`config.mk`:
```
export PLATFORM = asap7
export DESIGN_NAME = dram_line_sequencer
export DESIGN_NICKNAME = d
export VERILOG_FILES = /design/src/rtl/dram_line_sequencer.sv
export SDC_FILE = /design/constraint.sdc
export NUM_CORES = 1
export LEC_CHECK = 0
export ABC_AREA = 1
export BUFFER_PORTS_ARGS = -buffer_cell BUFx2_ASAP7_75t_R
export CORE_MARGIN = 2
export CORE_UTILIZATION = 40
export CORNER = TC
export DETAILED_ROUTE_END_ITERATION = 8
export GPL_TIMING_DRIVEN = 0
export PLACE_DENSITY = 0.71
export REMOVE_ABC_BUFFERS = 1
export SLEW_MARGIN = 5
export SYNTH_ARGS = -nofsm -noshare
export SYNTH_HDL_FRONTEND = slang
export SYNTH_SLANG_ARGS = --single-unit
```
`constraint.sdc`:
```
# times in ps, capacitances in fF
create_clock -name gclk -period 360 [get_ports gclk]
set_clock_uncertainty 15 [all_clocks]
set_input_delay 0 -clock gclk [delete_from_list [all_inputs] [get_ports gclk]]
set_output_delay 0 -clock gclk [all_outputs]
set_load 5 [all_outputs]
```
`src/rtl/dram_line_sequencer.sv`:
```
// Cache-line front end for the DRAM user interface. Writebacks leave as two 128-bit
// write beats, refills as one read command; read beats are reassembled into tagged lines.
package iu_clk_pkg;
  typedef struct packed {
    logic clk;
  } iu_clk_type;
endpackage

// state | meaning
// IDLE  | issue a held read, or beat 0 of a held write
// WR1   | beat 0 sent; beat 1 must follow before anything else
module dram_line_sequencer
  import iu_clk_pkg::*;
#(
  parameter int TAGW      = 5,
  parameter int RDQ_DEPTH = 4
) (
  input  iu_clk_type         gclk,
  input  logic               rst,
  input  logic               line_req_val,
  output logic               line_req_rdy,
  input  logic               line_req_rw,
  input  logic [25:0]        line_req_addr,
  input  logic [255:0]       line_req_data,
  input  logic [TAGW-1:0]    line_req_tag,
  output logic               line_resp_val,
  output logic [255:0]       line_resp_data,
  output logic [TAGW-1:0]    line_resp_tag,
  output logic               mem_req_val,
  input  logic               mem_req_rdy,
  output logic               mem_req_rw,
  output logic [25:0]        mem_req_addr,
  output logic [127:0]       mem_req_data,
  input  logic               mem_resp_val,
  input  logic [127:0]       mem_resp_data,
  output logic               err_orphan
);

  localparam int PW = $clog2(RDQ_DEPTH);
  localparam logic [PW:0] CNT_FULL = (PW+1)'(RDQ_DEPTH);

  typedef enum logic {S_IDLE, S_WR1} state_t;

  state_t            r_state;
  logic              r_full;
  logic              r_rw;
  logic [25:0]       r_addr;
  logic [255:0]      r_data;
  logic [TAGW-1:0]   r_tag;

  logic [TAGW-1:0]   r_tagq [RDQ_DEPTH];
  logic [PW-1:0]     r_wptr;
  logic [PW-1:0]     r_rptr;
  logic [PW:0]       r_cnt;

  logic              r_beat;
  logic [127:0]      r_lo;
  logic              r_resp_val;
  logic [255:0]      r_resp_data;
  logic [TAGW-1:0]   r_resp_tag;
  logic              r_orphan;

  logic w_fifo_full, w_fifo_empty;
  logic w_rd_go, w_wr0_go, w_wr1_go;
  logic w_take, w_free, w_push, w_pop;

  assign w_fifo_full  = (r_cnt == CNT_FULL);
  assign w_fifo_empty = (r_cnt == '0);

  // Beats are only presented when the controller is ready, so every beat shown is taken.
  assign w_rd_go  = (r_state == S_IDLE) & r_full & ~r_rw & ~w_fifo_full & mem_req_rdy;
  assign w_wr0_go = (r_state == S_IDLE) & r_full & r_rw & mem_req_rdy;
  assign w_wr1_go = (r_state == S_WR1) & mem_req_rdy;

  assign w_take = line_req_val & ~r_full;
  assign w_free = w_rd_go | w_wr1_go;
  assign w_push = w_rd_go;
  assign w_pop  = mem_resp_val & r_beat;

  assign line_req_rdy   = ~r_full;
  assign mem_req_val    = w_rd_go | w_wr0_go | w_wr1_go;
  assign mem_req_rw     = (r_state == S_WR1) | (r_full & r_rw);
  assign mem_req_addr   = r_addr;
  assign mem_req_data   = (r_state == S_WR1) ? r_data[255:128] : r_data[127:0];
  assign line_resp_val  = r_resp_val;
  assign line_resp_data = r_resp_data;
  assign line_resp_tag  = r_resp_tag;
  assign err_orphan     = r_orphan;

  always_ff @(posedge gclk.clk) begin
    if (rst) begin
      r_state     <= S_IDLE;
      r_full      <= 1'b0;
      r_rw        <= 1'b0;
      r_addr      <= '0;
      r_data      <= '0;
      r_tag       <= '0;
      r_wptr      <= '0;
      r_rptr      <= '0;
      r_cnt       <= '0;
      r_beat      <= 1'b0;
      r_lo        <= '0;
      r_resp_val  <= 1'b0;
      r_resp_data <= '0;
      r_resp_tag  <= '0;
      r_orphan    <= 1'b0;
    end else begin
      case (r_state)
        S_IDLE:  if (w_wr0_go) r_state <= S_WR1;
        S_WR1:   if (w_wr1_go) r_state <= S_IDLE;
        default: r_state <= S_IDLE;
      endcase

      if (w_take) begin
        r_full <= 1'b1;
        r_rw   <= line_req_rw;
        r_addr <= line_req_addr;
        r_data <= line_req_data;
        r_tag  <= line_req_tag;
      end else if (w_free) begin
        r_full <= 1'b0;
      end

      if (w_push) begin
        r_tagq[r_wptr] <= r_tag;
        r_wptr         <= r_wptr + 1'b1;
      end
      if (w_pop) r_rptr <= r_rptr + 1'b1;
      case ({w_push, w_pop})
        2'b10:   r_cnt <= r_cnt + 1'b1;
        2'b01:   r_cnt <= r_cnt - 1'b1;
        default: r_cnt <= r_cnt;
      endcase

      // A first beat with nothing outstanding is dropped and flagged.
      r_resp_val <= w_pop;
      if (mem_resp_val) begin
        if (r_beat) begin
          r_resp_data <= {mem_resp_data, r_lo};
          r_resp_tag  <= r_tagq[r_rptr];
          r_beat      <= 1'b0;
        end else if (!w_fifo_empty) begin
          r_lo   <= mem_resp_data;
          r_beat <= 1'b1;
        end else begin
          r_orphan <= 1'b1;
        end
      end
    end
  end

endmodule

```
Yosys cells after proc, flatten, opt, wreduce, memory -nomap -nowiden
Memories as Yosys holds them, arrays and structs flattened. A register that Yosys moved wholly into a read port is not among the register bits.
Cells that the tools add are included.
- register bits after elaboration: 684
- bits in writable memories: 20
- input bits: 421
- output and inout port bits: 420
- memories kept: 1
- memories (memory ; words ; width ; read ports ; clocked after Yosys merged registers in ; wr ports ; line ; text):
    r_tagq ; 4 ; 5 ; 1 ; 1 ; 1 ; 51 ; logic [TAGW-1:0] r_tagq [RDQ_DEPTH];
- add/subtract/negate cells: 4
- eq/ne operators: 3
- muxes and demuxes: 12
- bitwise gates (word level): 20
- reductions and logical operators: 6
- operators with widths (cell ; count):
    128-bit two-way mux ; 1
    1-bit AND ; 10
    1-bit two-way mux ; 9
    1-bit inverter ; 6
    3-bit case mux with 2 select lines ; 1
    3-bit AND reduction ; 2
    2-bit by 1-bit adder with 2-bit output (second input constant) ; 2
    1-bit OR ; 4
    2-bit nonzero test ; 2
    3-bit by 1-bit adder with 3-bit output (second input constant) ; 1
    3-bit == test (second input constant) ; 1
    3-bit zero test ; 1
    3-bit by 1-bit subtractor with 3-bit output (second input constant) ; 1
    2-bit by 1-bit == test with 1-bit output (second input constant) ; 1
    2-bit == test (second input constant) ; 1
    1-bit case mux with 2 select lines ; 1
    2-bit AND reduction ; 1

Longest topological paths before layout
Gate-level depths: netlist of run 1.
- depth in word-level cells: 8
- mapped depth: 8

Least setup slack after synthesis of run 1
Ideal clock, no wire load.
- path type: reg2reg
- from: register r_full
- to: memory r_tagq[1][1]
- setup time: 21.3 ps
- arrival: 243.2 ps
- data required time: 323.7 ps
- setup slack: 80.4 ps
- stages on the path, launching flop included: 9
- cells stage by stage: DFFHQNx1 INVx3 NAND2x2 NOR2x2 AND3x4 BUFx12f BUFx12f AO21x1 OAI21x1
- longest elaborated chain between the ends: 7
- RTL lines (element ; line ; text):
    start, declared ; 45 ; logic r_full;
    start signal, assigned ; 93 ; r_full <= 1'b0;
    start signal, assigned ; 115 ; r_full <= 1'b1;
    start signal, assigned ; 121 ; r_full <= 1'b0;
    1-bit AND (4 in a row) ; 71 ; assign w_rd_go = (r_state == S_IDLE) & r_full & ~r_rw & ~w_fifo_full & mem_req_rdy;
    1-bit two-way mux ; 124 ; if (w_push) begin
    1-bit two-way mux ; 91 ; if (rst) begin
    1-bit two-way mux (not written as such) ; 125 ; r_tagq[r_wptr] <= r_tag;
    end, declared ; 51 ;
Every way passes these cells.

Final worst setup path of run 1
- from: register r_state
- to: output port mem_req_data[79]
- longest elaborated chain between the ends: 1
- RTL lines (element ; line ; text):
    start, declared ; 44 ; state_t r_state;
    start signal, assigned ; 92 ; r_state <= S_IDLE;
    start signal, assigned ; 109 ; S_IDLE: if (w_wr0_go) r_state <= S_WR1;
    start signal, assigned ; 110 ; S_WR1: if (w_wr1_go) r_state <= S_IDLE;
    128-bit two-way mux ; 84 ; assign mem_req_data = (r_state == S_WR1) ? r_data[255:128] : r_data[127:0];
    end, declared ; 33 ; output logic [127:0] mem_req_data,
Every way passes these cells.

==> results of run 1 <==
## kinds of logic after synthesis
logic type | synth area share [%]
AOI/OAI and AO/OA | 32.7
buffers and inverters | 8.85
and+or+nand+nor | 9.83
xor gates and xnor gates | 0.0377
DFF | 48.6
## through the flow
stage / setup slack (ps) / cells / utilization (%)
final: -19.4 / 5903 / 62.5
after global routing: -20.4 / 5903 / 62.5
after CTS: -22.4 / 4869 / 54.6
after detailed placement: -158 / 3946 / 46.5
after global placement: -2102 / 3893 / 44.7
after floorplan: -1363 / 2752 / -
## flip-flops by register name (all words and copies together) (netlist names), 2 cells and up
name            count
line_resp_tag       5
r_data            256
r_tagq             20
r_wptr              2
r_cnt               3
mem_req_addr       26
r_rptr              2
r_lo              128
r_tag               5
line_resp_data    256
## Yosys cell counts
library cell / count / area, um^2
OR4x2: 1 / 0.117
INVx3: 2 / 0.146
NOR2x2: 2 / 0.292
AOI21x1: 396 / 46.2
AND2x2: 136 / 11.9
NAND2x1: 300 / 26.2
NAND2x2: 5 / 0.729
XOR2x2: 1 / 0.160
INVx2: 2 / 0.117
OA21x2: 266 / 27.1
INVx1: 301 / 13.2
OR2x2: 1 / 0.0875
BUFx12f: 13 / 3.41
OA211x2: 289 / 33.7
AND3x1: 4 / 0.350
AND2x4: 1 / 0.146
BUFx4f: 5 / 0.583
NOR2x1: 15 / 1.31
BUFx6f: 26 / 3.79
AO21x1: 168 / 14.7
NAND3x1: 1 / 0.160
BUFx3: 30 / 2.62
AOI22x1: 1 / 0.146
BUFx5: 1 / 0.117
AND4x1: 1 / 0.102
AND3x4: 1 / 0.204
DFFHQNx1: 709 / 207
OAI21x1: 147 / 17.1
OR3x1: 2 / 0.175
BUFx2: 188 / 13.7
## worst max-delay path by stage
| stage | slack [ps] | cells past startpoint | end |
|---|---|---|---|
| after floorplan | -1363 | 5 | r_rptr[1] |
| after global placement | -2102 | 4 | line_resp_data[133] |
| after detailed placement | -158 | 12 | r_data[50] |
| after CTS | -22 | 6 | mem_req_data[54] |
| after global routing | -20 | 6 | mem_req_data[79] |
| final | -19 | 6 | mem_req_data[79] |
## what timing repair did
action                                 4_1_cts  5_1_grt
setup endpoints to repair                  495      297
pin swaps                                    4        6
endpoints found under the hold margin      657      650
gates cloned                                24       18
hold buffers                               813      985
setup buffers                               22       32
gates resized for setup                     82      143
## tightest hold or removal path: stages
cell	delay [ps]
BUFx2	15
BUFx2	17
BUFx2	17
OA211x2	30
## power by group through the flow
stage / clock network [mW] / registers, mW / logic [mW]
final: 1.76 / 2.77 / 1.63
after global routing: 1.83 / 2.78 / 1.68
after floorplan: 0 / 2.83 / 1.05
after detailed placement: 0 / 2.84 / 1.11
after global placement: 0 / 2.84 / 1.49
after CTS: 1.76 / 2.77 / 1.34
## layer usage
metal,global-route usage [%],routed length (um),up-vias,part of all wire [%]
M7,0,0,-,0
M6,0,0,0,0
M5,3.19,747,4,4.6
M4,7.88,2980,578,18
M3,20.2,7870,4066,48
M2,24.3,4800,22100,29
M1,-,-,15200,-
## cell type report
class,count,area (um^2)
Timing Repair Buffer,2781,229
Inverter,305,13.8
Timing Repair inverter,1,0.0875
Sequential cell,709,207
Clock inverter,7,1.04
Multi-Input combinational cell,1738,183
Clock buffer,61,15.5
Fill cell,3703,395
Tap cell,301,8.78
==> run summary, run 1 <==
status - finished with violations
failing checks - negative hold slack, negative setup slack
fmax - 2.64 GHz
antenna-violating nets left - 0
CTS clk-pin slew, worst paths - 18 ps
Reg-to-Reg End - r_lo[64]
First DRT Iteration DRCs - 1030
crit-path cells - BUFx12f, BUFx16f, BUFx16f, AND2x4, AOI21x1, BUFx3
flop2flop setup slack - 6 ps
Hold Crit Class - input pin to flop
switching power of the nets - 1.79 mW
Synth-to-Final Area Change - 54.7%
Hold EP - r_data[216]
# nets final - 5997
worst vdd ir - 6910 uV
clock latency on the worst-skew pair - 101 ps
Post-Synthesis Cells - 3015
share of layout cells above drive strength 1 - 63.6%
Slowest cell on crit path - DFFHQNx3
Hold WS - -51.0 ps
pin count of the biggest net entering global routing - 117
worst path required time - 345 ps
Clk pwr share - 28.6%
die area - 0.00134 mm^2
Worst slew margin - 41.0%
leakage - 660 nW
GR Overflow Total - 0
hold path startpoint - line_req_data[216]
most frequent cells in the layout - 2520 x BUFx2, 706 x DFFHQNx1, 396 x AOI21x1
Tmin final - 379 ps
CP max FO - 25
RSZ-0062 raised after global routing - yes
Worst Path Buf+Inv - 4
root buffer cell - BUFx8
Crit Reg-Reg Startpoint - r_cnt[2]
Placer Congestion - 0.576
critical setup path kind - flop to output pin
Comb pwr share - 26.4%
Most common cell on crit path - BUFx16f
Post-Syn Area - 425 um^2
Final Hold Viols - 286
crit start category - flop
Sum Neg Setup Slack - -248 ps
deepest clock path buffer count - 3
DR WL/cell - 2.78 um
Final WS setup - -19.4 ps
commonest non-fill, non-tap cell in the layout - BUFx2
WL final - 16.4 mm
buffers added on ports - 840
via count - 42000
Yosys warning count - 1
vias in the first global route - 31300
fin area - 658 um^2
final count of negative-setup-slack endpoints - 36
CTS buffer count - 40
P_int - 4.37 mW
antenna fix cells - 0
dpl cell area - 490 um^2
Crit path max-delay family - buffers and inverters
maximum single-stage delay on the critical path - 76 ps
worst r2r path cells - 8
Sequential Power Share - 45.0%
CTS Sinks - 709
Crit. Startpoint - r_state
drt drc - 0
core area - 0.00105 mm^2
Seq/Total Area, Yosys - 48.6%
worst path arrival time - 364 ps
Design Power - 6.16 mW
std cell rows - 120
first-pass GRT wire length - 19.1 mm
actual slew at the worst max-slew pin - 189 ps
Final period util - 105%
H-tree levels - 2
drt first pass iters - 4
TritonCTS clock tree - done
Synth Area per Inst - 0.141 um^2
max-cap violation count - 0
DR vias/cell - 7.11
count of cell types in the netlist - 30
Switching Share - 29.0%
post-DP HPWL - 8.79 mm
Die X - 36.6 um
io pins - 841
max-slew violations - 0
power per cell area - 9360 mW/mm^2
Initial Util - 40.4%
critical path capture point type - output pin
Die Span Y - 36.6 um
Synth Register Bits - 709
hold path cells - 4
GRT Overall Usage - 11.2%
Note: power is estimated with default switching activity, not from simulation.
==> inputs of run 2 (changes only) <==
--- a/config.mk
+++ b/config.mk
@@ -6,13 +6,14 @@
 export NUM_CORES = 1
 export LEC_CHECK = 0
 export ABC_AREA = 1
-export BUFFER_PORTS_ARGS = -buffer_cell BUFx2_ASAP7_75t_R
 export CORE_MARGIN = 2
 export CORE_UTILIZATION = 40
 export CORNER = TC
+export CTS_CLUSTER_SIZE = 12
 export DETAILED_ROUTE_END_ITERATION = 8
+export DONT_BUFFER_PORTS = 1
 export GPL_TIMING_DRIVEN = 0
-export PLACE_DENSITY = 0.71
+export PLACE_DENSITY = 0.64
 export REMOVE_ABC_BUFFERS = 1
 export SLEW_MARGIN = 5
 export SYNTH_ARGS = -nofsm -noshare
==> run summary, run 2 (synthesis results as in run 1) <==
crit-path cells - INVx8, BUFx24, BUFx24, BUFx24, OA21x2, BUFx2, OA21x2, BUFx2
M3 routed WL - 6.39 mm (-19%)
Worst slew margin - 24.5% (-17 points)
power per cell area - 11100 mW/mm^2 (+19%)
Crit Reg-Reg Startpoint - r_beat
Slowest cell on crit path - BUFx24
share of layout cells above drive strength 1 - 54.2% (-9.4 points)
Tmin final - 411 ps (+31.6 ps)
Hold WS - -97.9 ps (-46.9 ps)
GRT Overall Usage - 10.6% (-0.59 points)
clock latency on the worst-skew pair - 105 ps (+4 ps)
deepest clock path buffer count - 3 (unchanged)
Die X - 36.6 um (unchanged)
Clk pwr share - 35.0% (+6.4 points)
worst path arrival time - 481 ps (+117 ps)
post-DP HPWL - 8.27 mm (-5.9%)
drt first pass iters - 4 (unchanged)
CTS Sinks - 709 (unchanged)
Most common cell on crit path - BUFx24
core area - 0.00105 mm^2 (unchanged)
drt drc - 0 (unchanged)
CTS clk-pin slew, worst paths - 11 ps (-7 ps)
fin area - 573 um^2 (-13%)
Switching Share - 28.2% (-0.82 points)
failing checks - negative hold slack, negative setup slack
WL final - 14.3 mm (-13%)
commonest non-fill, non-tap cell in the layout - BUFx2
CP max FO - 148 (+490%)
Placer Congestion - 0.628 (+9.0%)
flop2flop setup slack - -9 ps (-15 ps)
io pins - 841 (unchanged)
fmax - 2.43 GHz (-7.7%)
critical path capture point type - flop
leakage - 550 nW (-17%)
buffers added on ports - 0 (-100%)
switching power of the nets - 1.79 mW (+0.37%)
RSZ-0062 raised after global routing - yes
first-pass GRT wire length - 18.0 mm (-6.0%)
Synth-to-Final Area Change - 34.7%
First DRT Iteration DRCs - 712 (-31%)
final count of negative-setup-slack endpoints - 38 (+5.6%)
crit start category - input pin
std cell rows - 120 (unchanged)
via count - 35900 (-14%)
actual slew at the worst max-slew pin - 242 ps (+52.9 ps)
P_int - 4.57 mW (+4.5%)
Sequential Power Share - 43.9% (-1.1 points)
GR Overflow Total - 0 (unchanged)
most frequent cells in the layout - 1446 x BUFx2, 706 x DFFHQNx1, 396 x AOI21x1
antenna-violating nets left - 0 (unchanged)
worst r2r path cells - 10 (+2)
Final period util - 114% (+8.8 points)
critical setup path kind - input pin to flop
TritonCTS clock tree - done
Hold Crit Class - input pin to flop
Design Power - 6.37 mW (+3.3%)
WL M4 - 2.79 mm (-6.3%)
antenna fix cells - 0 (unchanged)
status - finished with violations
root buffer cell - BUFx8
Crit. Startpoint - rst
Final Hold Viols - 679 (+140%)
worst vdd ir - 6920 uV (+0.10%)
DR WL/cell - 3.03 um (+9.2%)
maximum single-stage delay on the critical path - 68 ps (-8 ps)
Initial Util - 40.4% (unchanged)
crit path to - line_resp_data[230]
fillers - 3908 (+5.5%)
vias in the first global route - 28400 (-9.3%)
pin count of the biggest net entering global routing - 149 (+27%)
Final WS setup - -51.0 ps (-31.6 ps)
die area - 0.00134 mm^2 (unchanged)
dpl cell area - 428 um^2 (-13%)
M2 WL - 4.43 mm (-7.6%)
H-tree levels - 3 (+1)
Comb pwr share - 21.1% (-5.3 points)
DR vias/cell - 7.64 (+7.3%)
max-cap violation count - 0 (unchanged)
worst path required time - 430 ps (+85 ps)
Die Span Y - 36.6 um (unchanged)
max-slew violations - 0 (unchanged)
CTS buffer count - 69 (+73%)
# nets final - 4812 (-20%)
Reg-to-Reg End - line_resp_data[151]
-- run 2: changes by cell type in the layout (fill, tap and decap cells not counted), sizes merged --
| cell | before | now |
|---|---|---|
| BUF | 2842 | 1643 |
| INV | 312 | 309 |
| NAND2 | 305 | 306 |
| CKINVDC | 1 | 4 |
-- run 2: worst min path at each step --
| stage | startpoint | to | slack [ps] | cells after the start |
|---|---|---|---|---|
| 4_1_cts | mem_resp_data[44] | r_lo[44] | -105 | 3 |
| 6_report | rst | line_resp_data[53] | -98 | 2 |
| 3_5_place_dp | mem_resp_data[44] | r_lo[44] | -6 | 2 |
| 3_3_place_gp | mem_resp_data[90] | r_lo[90] | -7 | 2 |
| 2_1_floorplan | rst | line_resp_tag[3] | -20 | 1 |
| 5_1_grt | rst | line_resp_tag[3] | -115 | 1 |
-- run 2: worst max-delay path: cells and delay by family --
kind	cells	cell delay (ps)
buffers and inverters	6	230
AOI/OAI and AO/OA	2	68
-- run 2: power groups by stage --
| stage | clock network [mW] | registers, mW | logic, mW |
|---|---|---|---|
| 2_1_floorplan | 0 | 2.83 | 1.05 |
| 3_3_place_gp | 0 | 2.84 | 1.27 |
| 3_5_place_dp | 0 | 2.84 | 0.916 |
| 4_1_cts | 2.23 | 2.79 | 1.15 |
| 5_1_grt | 2.31 | 2.80 | 1.38 |
| 6_report | 2.23 | 2.79 | 1.34 |
-- run 2: through the flow --
stage	setup TNS (ps)	setup WS, ps	util, %	cells
after floorplan	-789387	-1363	-	2752
after global placement	-1129230	-1995	38.9	3053
after detailed placement	-43657	-296	40.6	3102
after CTS	-2508	-36.5	48.7	3907
after global routing	-289	-15.4	54.4	4705
final	-265	-51.0	54.4	4705
-- run 2: repair_timing --
| action | in CTS | in global routing |
|---|---|---|
| resized for setup | 83 | 35 |
| endpoints found under the hold margin | 709 | 696 |
| endpoints found under the setup margin | 606 | 313 |
| setup buffers | 37 | 10 |
| cloned | 35 | 11 |
| pin swaps | 24 | 61 |
| hold buffers | 654 | 785 |
-- run 2: layout make-up --
class / instances / area [um^2] / area share (%)
flip-flops and latches: 709 / 207 / 36.1
inverters: 305 / 13.9 / 2.43
well taps: 301 / 8.78 / 1.53
clock inverters: 7 / 2.19 / 0.382
clock buffers: 77 / 21.7 / 3.78
multi-input cells: 1739 / 183 / 31.9
repair inverters: 1 / 0.0875 / 0.0153
repair buffers: 1566 / 137 / 23.8
-- run 2: layer usage --
layer / vias up / part of all wire (%) / track usage, %
M4: 542 / 20 / 8.13
M2: 18900 / 31 / 22.7
M1: 12800 / - / -
M6: 0 / 0 / 0
M3: 3621 / 45 / 18.5
M7: - / 0 / 0
M5: 2 / 4.6 / 3.53
==> inputs of run 3 (changes only) <==
==> constraint.sdc (replaced) <==
# times in ps, capacitances in fF
create_clock -name gclk -period 360 [get_ports gclk]
set_clock_uncertainty 15 [all_clocks]
set_input_delay 18 -clock gclk [delete_from_list [all_inputs] [get_ports gclk]]
set_output_delay 18 -clock gclk [all_outputs]
set_load 5 [all_outputs]
==> run summary, run 3 (synthesis results as in run 1) <==
status - finished with violations
failing checks - negative hold slack, negative setup slack
post-DP HPWL - 8.27 mm (unchanged)
First DRT Iteration DRCs - 702 (-1.4%)
Die Span Y - 36.6 um (unchanged)
Design Power - 6.42 mW (+0.80%)
placed cells - 3102 (unchanged)
commonest non-fill, non-tap cell in the layout - BUFx2
dpl cell area - 428 um^2 (unchanged)
DR vias/cell - 7.66 (+0.37%)
crit start category - input pin
drt first pass iters - 5 (+1)
drt drc - 0 (unchanged)
Layout Cells excl Fill - 4779 (+1.6%)
Worst slew margin - 6.73% (-18 points)
DR WL/cell - 3.10 um (+2.3%)
die area - 0.00134 mm^2 (unchanged)
fillers - 3812 (-2.5%)
worst vdd ir - 7080 uV (+2.4%)
final count of negative-setup-slack endpoints - 121 (+220%)
antenna-violating nets left - 0 (unchanged)
max-cap violation count - 0 (unchanged)
CTS buffer count - 69 (unchanged)
first-pass GRT wire length - 18.4 mm (+2.0%)
layer with the highest usage - M2
actual slew at the worst max-slew pin - 298 ps (+56.8 ps)
worst path arrival time - 476 ps (-5 ps)
fin area - 588 um^2 (+2.7%)
pin count of the biggest net entering global routing - 149 (unchanged)
Hold Crit Class - input pin to flop
WL final - 14.8 mm (+3.9%)
Initial Util - 40.4% (unchanged)
CTS clk-pin slew, worst paths - 12 ps (about the same)
io pins - 841 (unchanged)
Hold WS - -68.6 ps (+29.3 ps)
most frequent cells in the layout - 1463 x BUFx2, 706 x DFFHQNx1, 396 x AOI21x1
Post-Route Utilization - 55.8% (+1.4 points)
Tmin final - 407 ps (-4.22 ps)
CP max FO - 149 (+0.68%)
CTS Sinks - 709 (unchanged)
Final period util - 113% (-1.2 points)
M4 Use GR - 8.40% (+0.27 points)
buffers added on ports - 0 (unchanged)
# nets final - 4886 (+1.5%)
Place WS - -296 ps (unchanged)
antenna fix cells - 0 (unchanged)
GR Overflow Total - 0 (unchanged)
root buffer cell - BUFx8
H-tree levels - 3 (unchanged)
critical path capture point type - flop
critical setup path kind - input pin to flop
std cell rows - 120 (unchanged)
deepest clock path buffer count - 3 (unchanged)
worst path required time - 429 ps (about the same)
leakage - 589 nW (+6.9%)
vias in the first global route - 28800 (+1.3%)
fmax - 2.46 GHz (+1.0%)
Placer Congestion - 0.628 (unchanged)
GR Util M3 - 19.2% (+0.68 points)
Die X - 36.6 um (unchanged)
max-slew violations - 0 (unchanged)
Final WS setup - -46.7 ps (+4.22 ps)
Final Hold Viols - 606 (-11%)
via count - 36600 (+2.0%)
RSZ-0062 raised after global routing - yes
Synth-to-Final Area Change - 38.3%
GRT Overall Usage - 10.9% (+0.24 points)
clock latency on the worst-skew pair - 104 ps (about the same)
share of layout cells above drive strength 1 - 54.9% (+0.71 points)
power per cell area - 10900 mW/mm^2 (-1.8%)
core area - 0.00105 mm^2 (unchanged)
TritonCTS clock tree - done
M2 Use GR - 22.8% (+0.11 points)
[run 3: changes by cell type in the layout (fill, tap and decap cells not counted), moves of 5 or more]
cell / before / now
AND2x2: 126 / 86
BUFx16f: 97 / 105
BUFx3: 24 / 43
BUFx12f: 27 / 52
AND2x4: 11 / 51
BUFx6f: 9 / 14
BUFx2: 1446 / 1463
[run 3: layout make-up]
cell class                 count  area [um^2]  area share (%)
sequential                   709          207            35.2
clock buffer                  77         21.7            3.68
timing repair buffer        1640          149            25.4
tap                          301         8.78            1.49
clock inverter                 7         2.19           0.372
timing repair inverter         1       0.0875          0.0149
inverter                     305         14.1            2.39
multi-input combinational   1739          185            31.5
[run 3: timing repair]
action | 4_1_cts | 5_1_grt
endpoints found under the setup margin | 606 | 428
gates resized for setup | 148 | 90
endpoints found under the hold margin | 708 | 655
setup buffers | 44 | 36
pin swaps | 44 | 73
cloned | 51 | 21
hold buffers | 657 | 799
[run 3: path summary, 6_finish.rpt]
kind                   from                  end  slack [ps]  cells after the start
setup reg to reg     r_beat  line_resp_data[130]          -8                     10
setup / recovery        rst  line_resp_data[129]         -47                      8
hold reg to reg   r_lo[116]  line_resp_data[116]          33                      1
hold / removal          rst   line_resp_data[11]         -69                      2
[run 3: per-layer routing]
| metal | routed length, um | vias to the layer above |
|---|---|---|
| M1 | - | 13000 |
| M2 | 4530 | 19400 |
| M3 | 6700 | 3693 |
| M4 | 2870 | 588 |
| M5 | 706 | 8 |
| M6 | 1 | 4 |
| M7 | 15 | - |
[run 3: per-stage QoR]
stage	TNS (ps)	hold slack, ps
2_1_floorplan	-794481	-2.29
3_3_place_gp	-1134360	11.1
3_5_place_dp	-45224	11.6
4_1_cts	-3198	-87.4
5_1_grt	-2185	-80.3
6_report	-1697	-68.6
[run 3: worst max-delay path, cell delays in order]
cell,delay (ps)
INVx13,38
BUFx24,46
BUFx24,37
BUFx24,69
OA21x2,39
BUFx2,18
OA21x2,20
BUFx2,17
[run 3: report_power, final]
group,switching [mW],internal (mW),total (mW)
sequential,0.153,2.64,2.80
clock,0.954,1.28,2.24
combinational,0.705,0.677,1.38
total,1.81,4.60,6.42
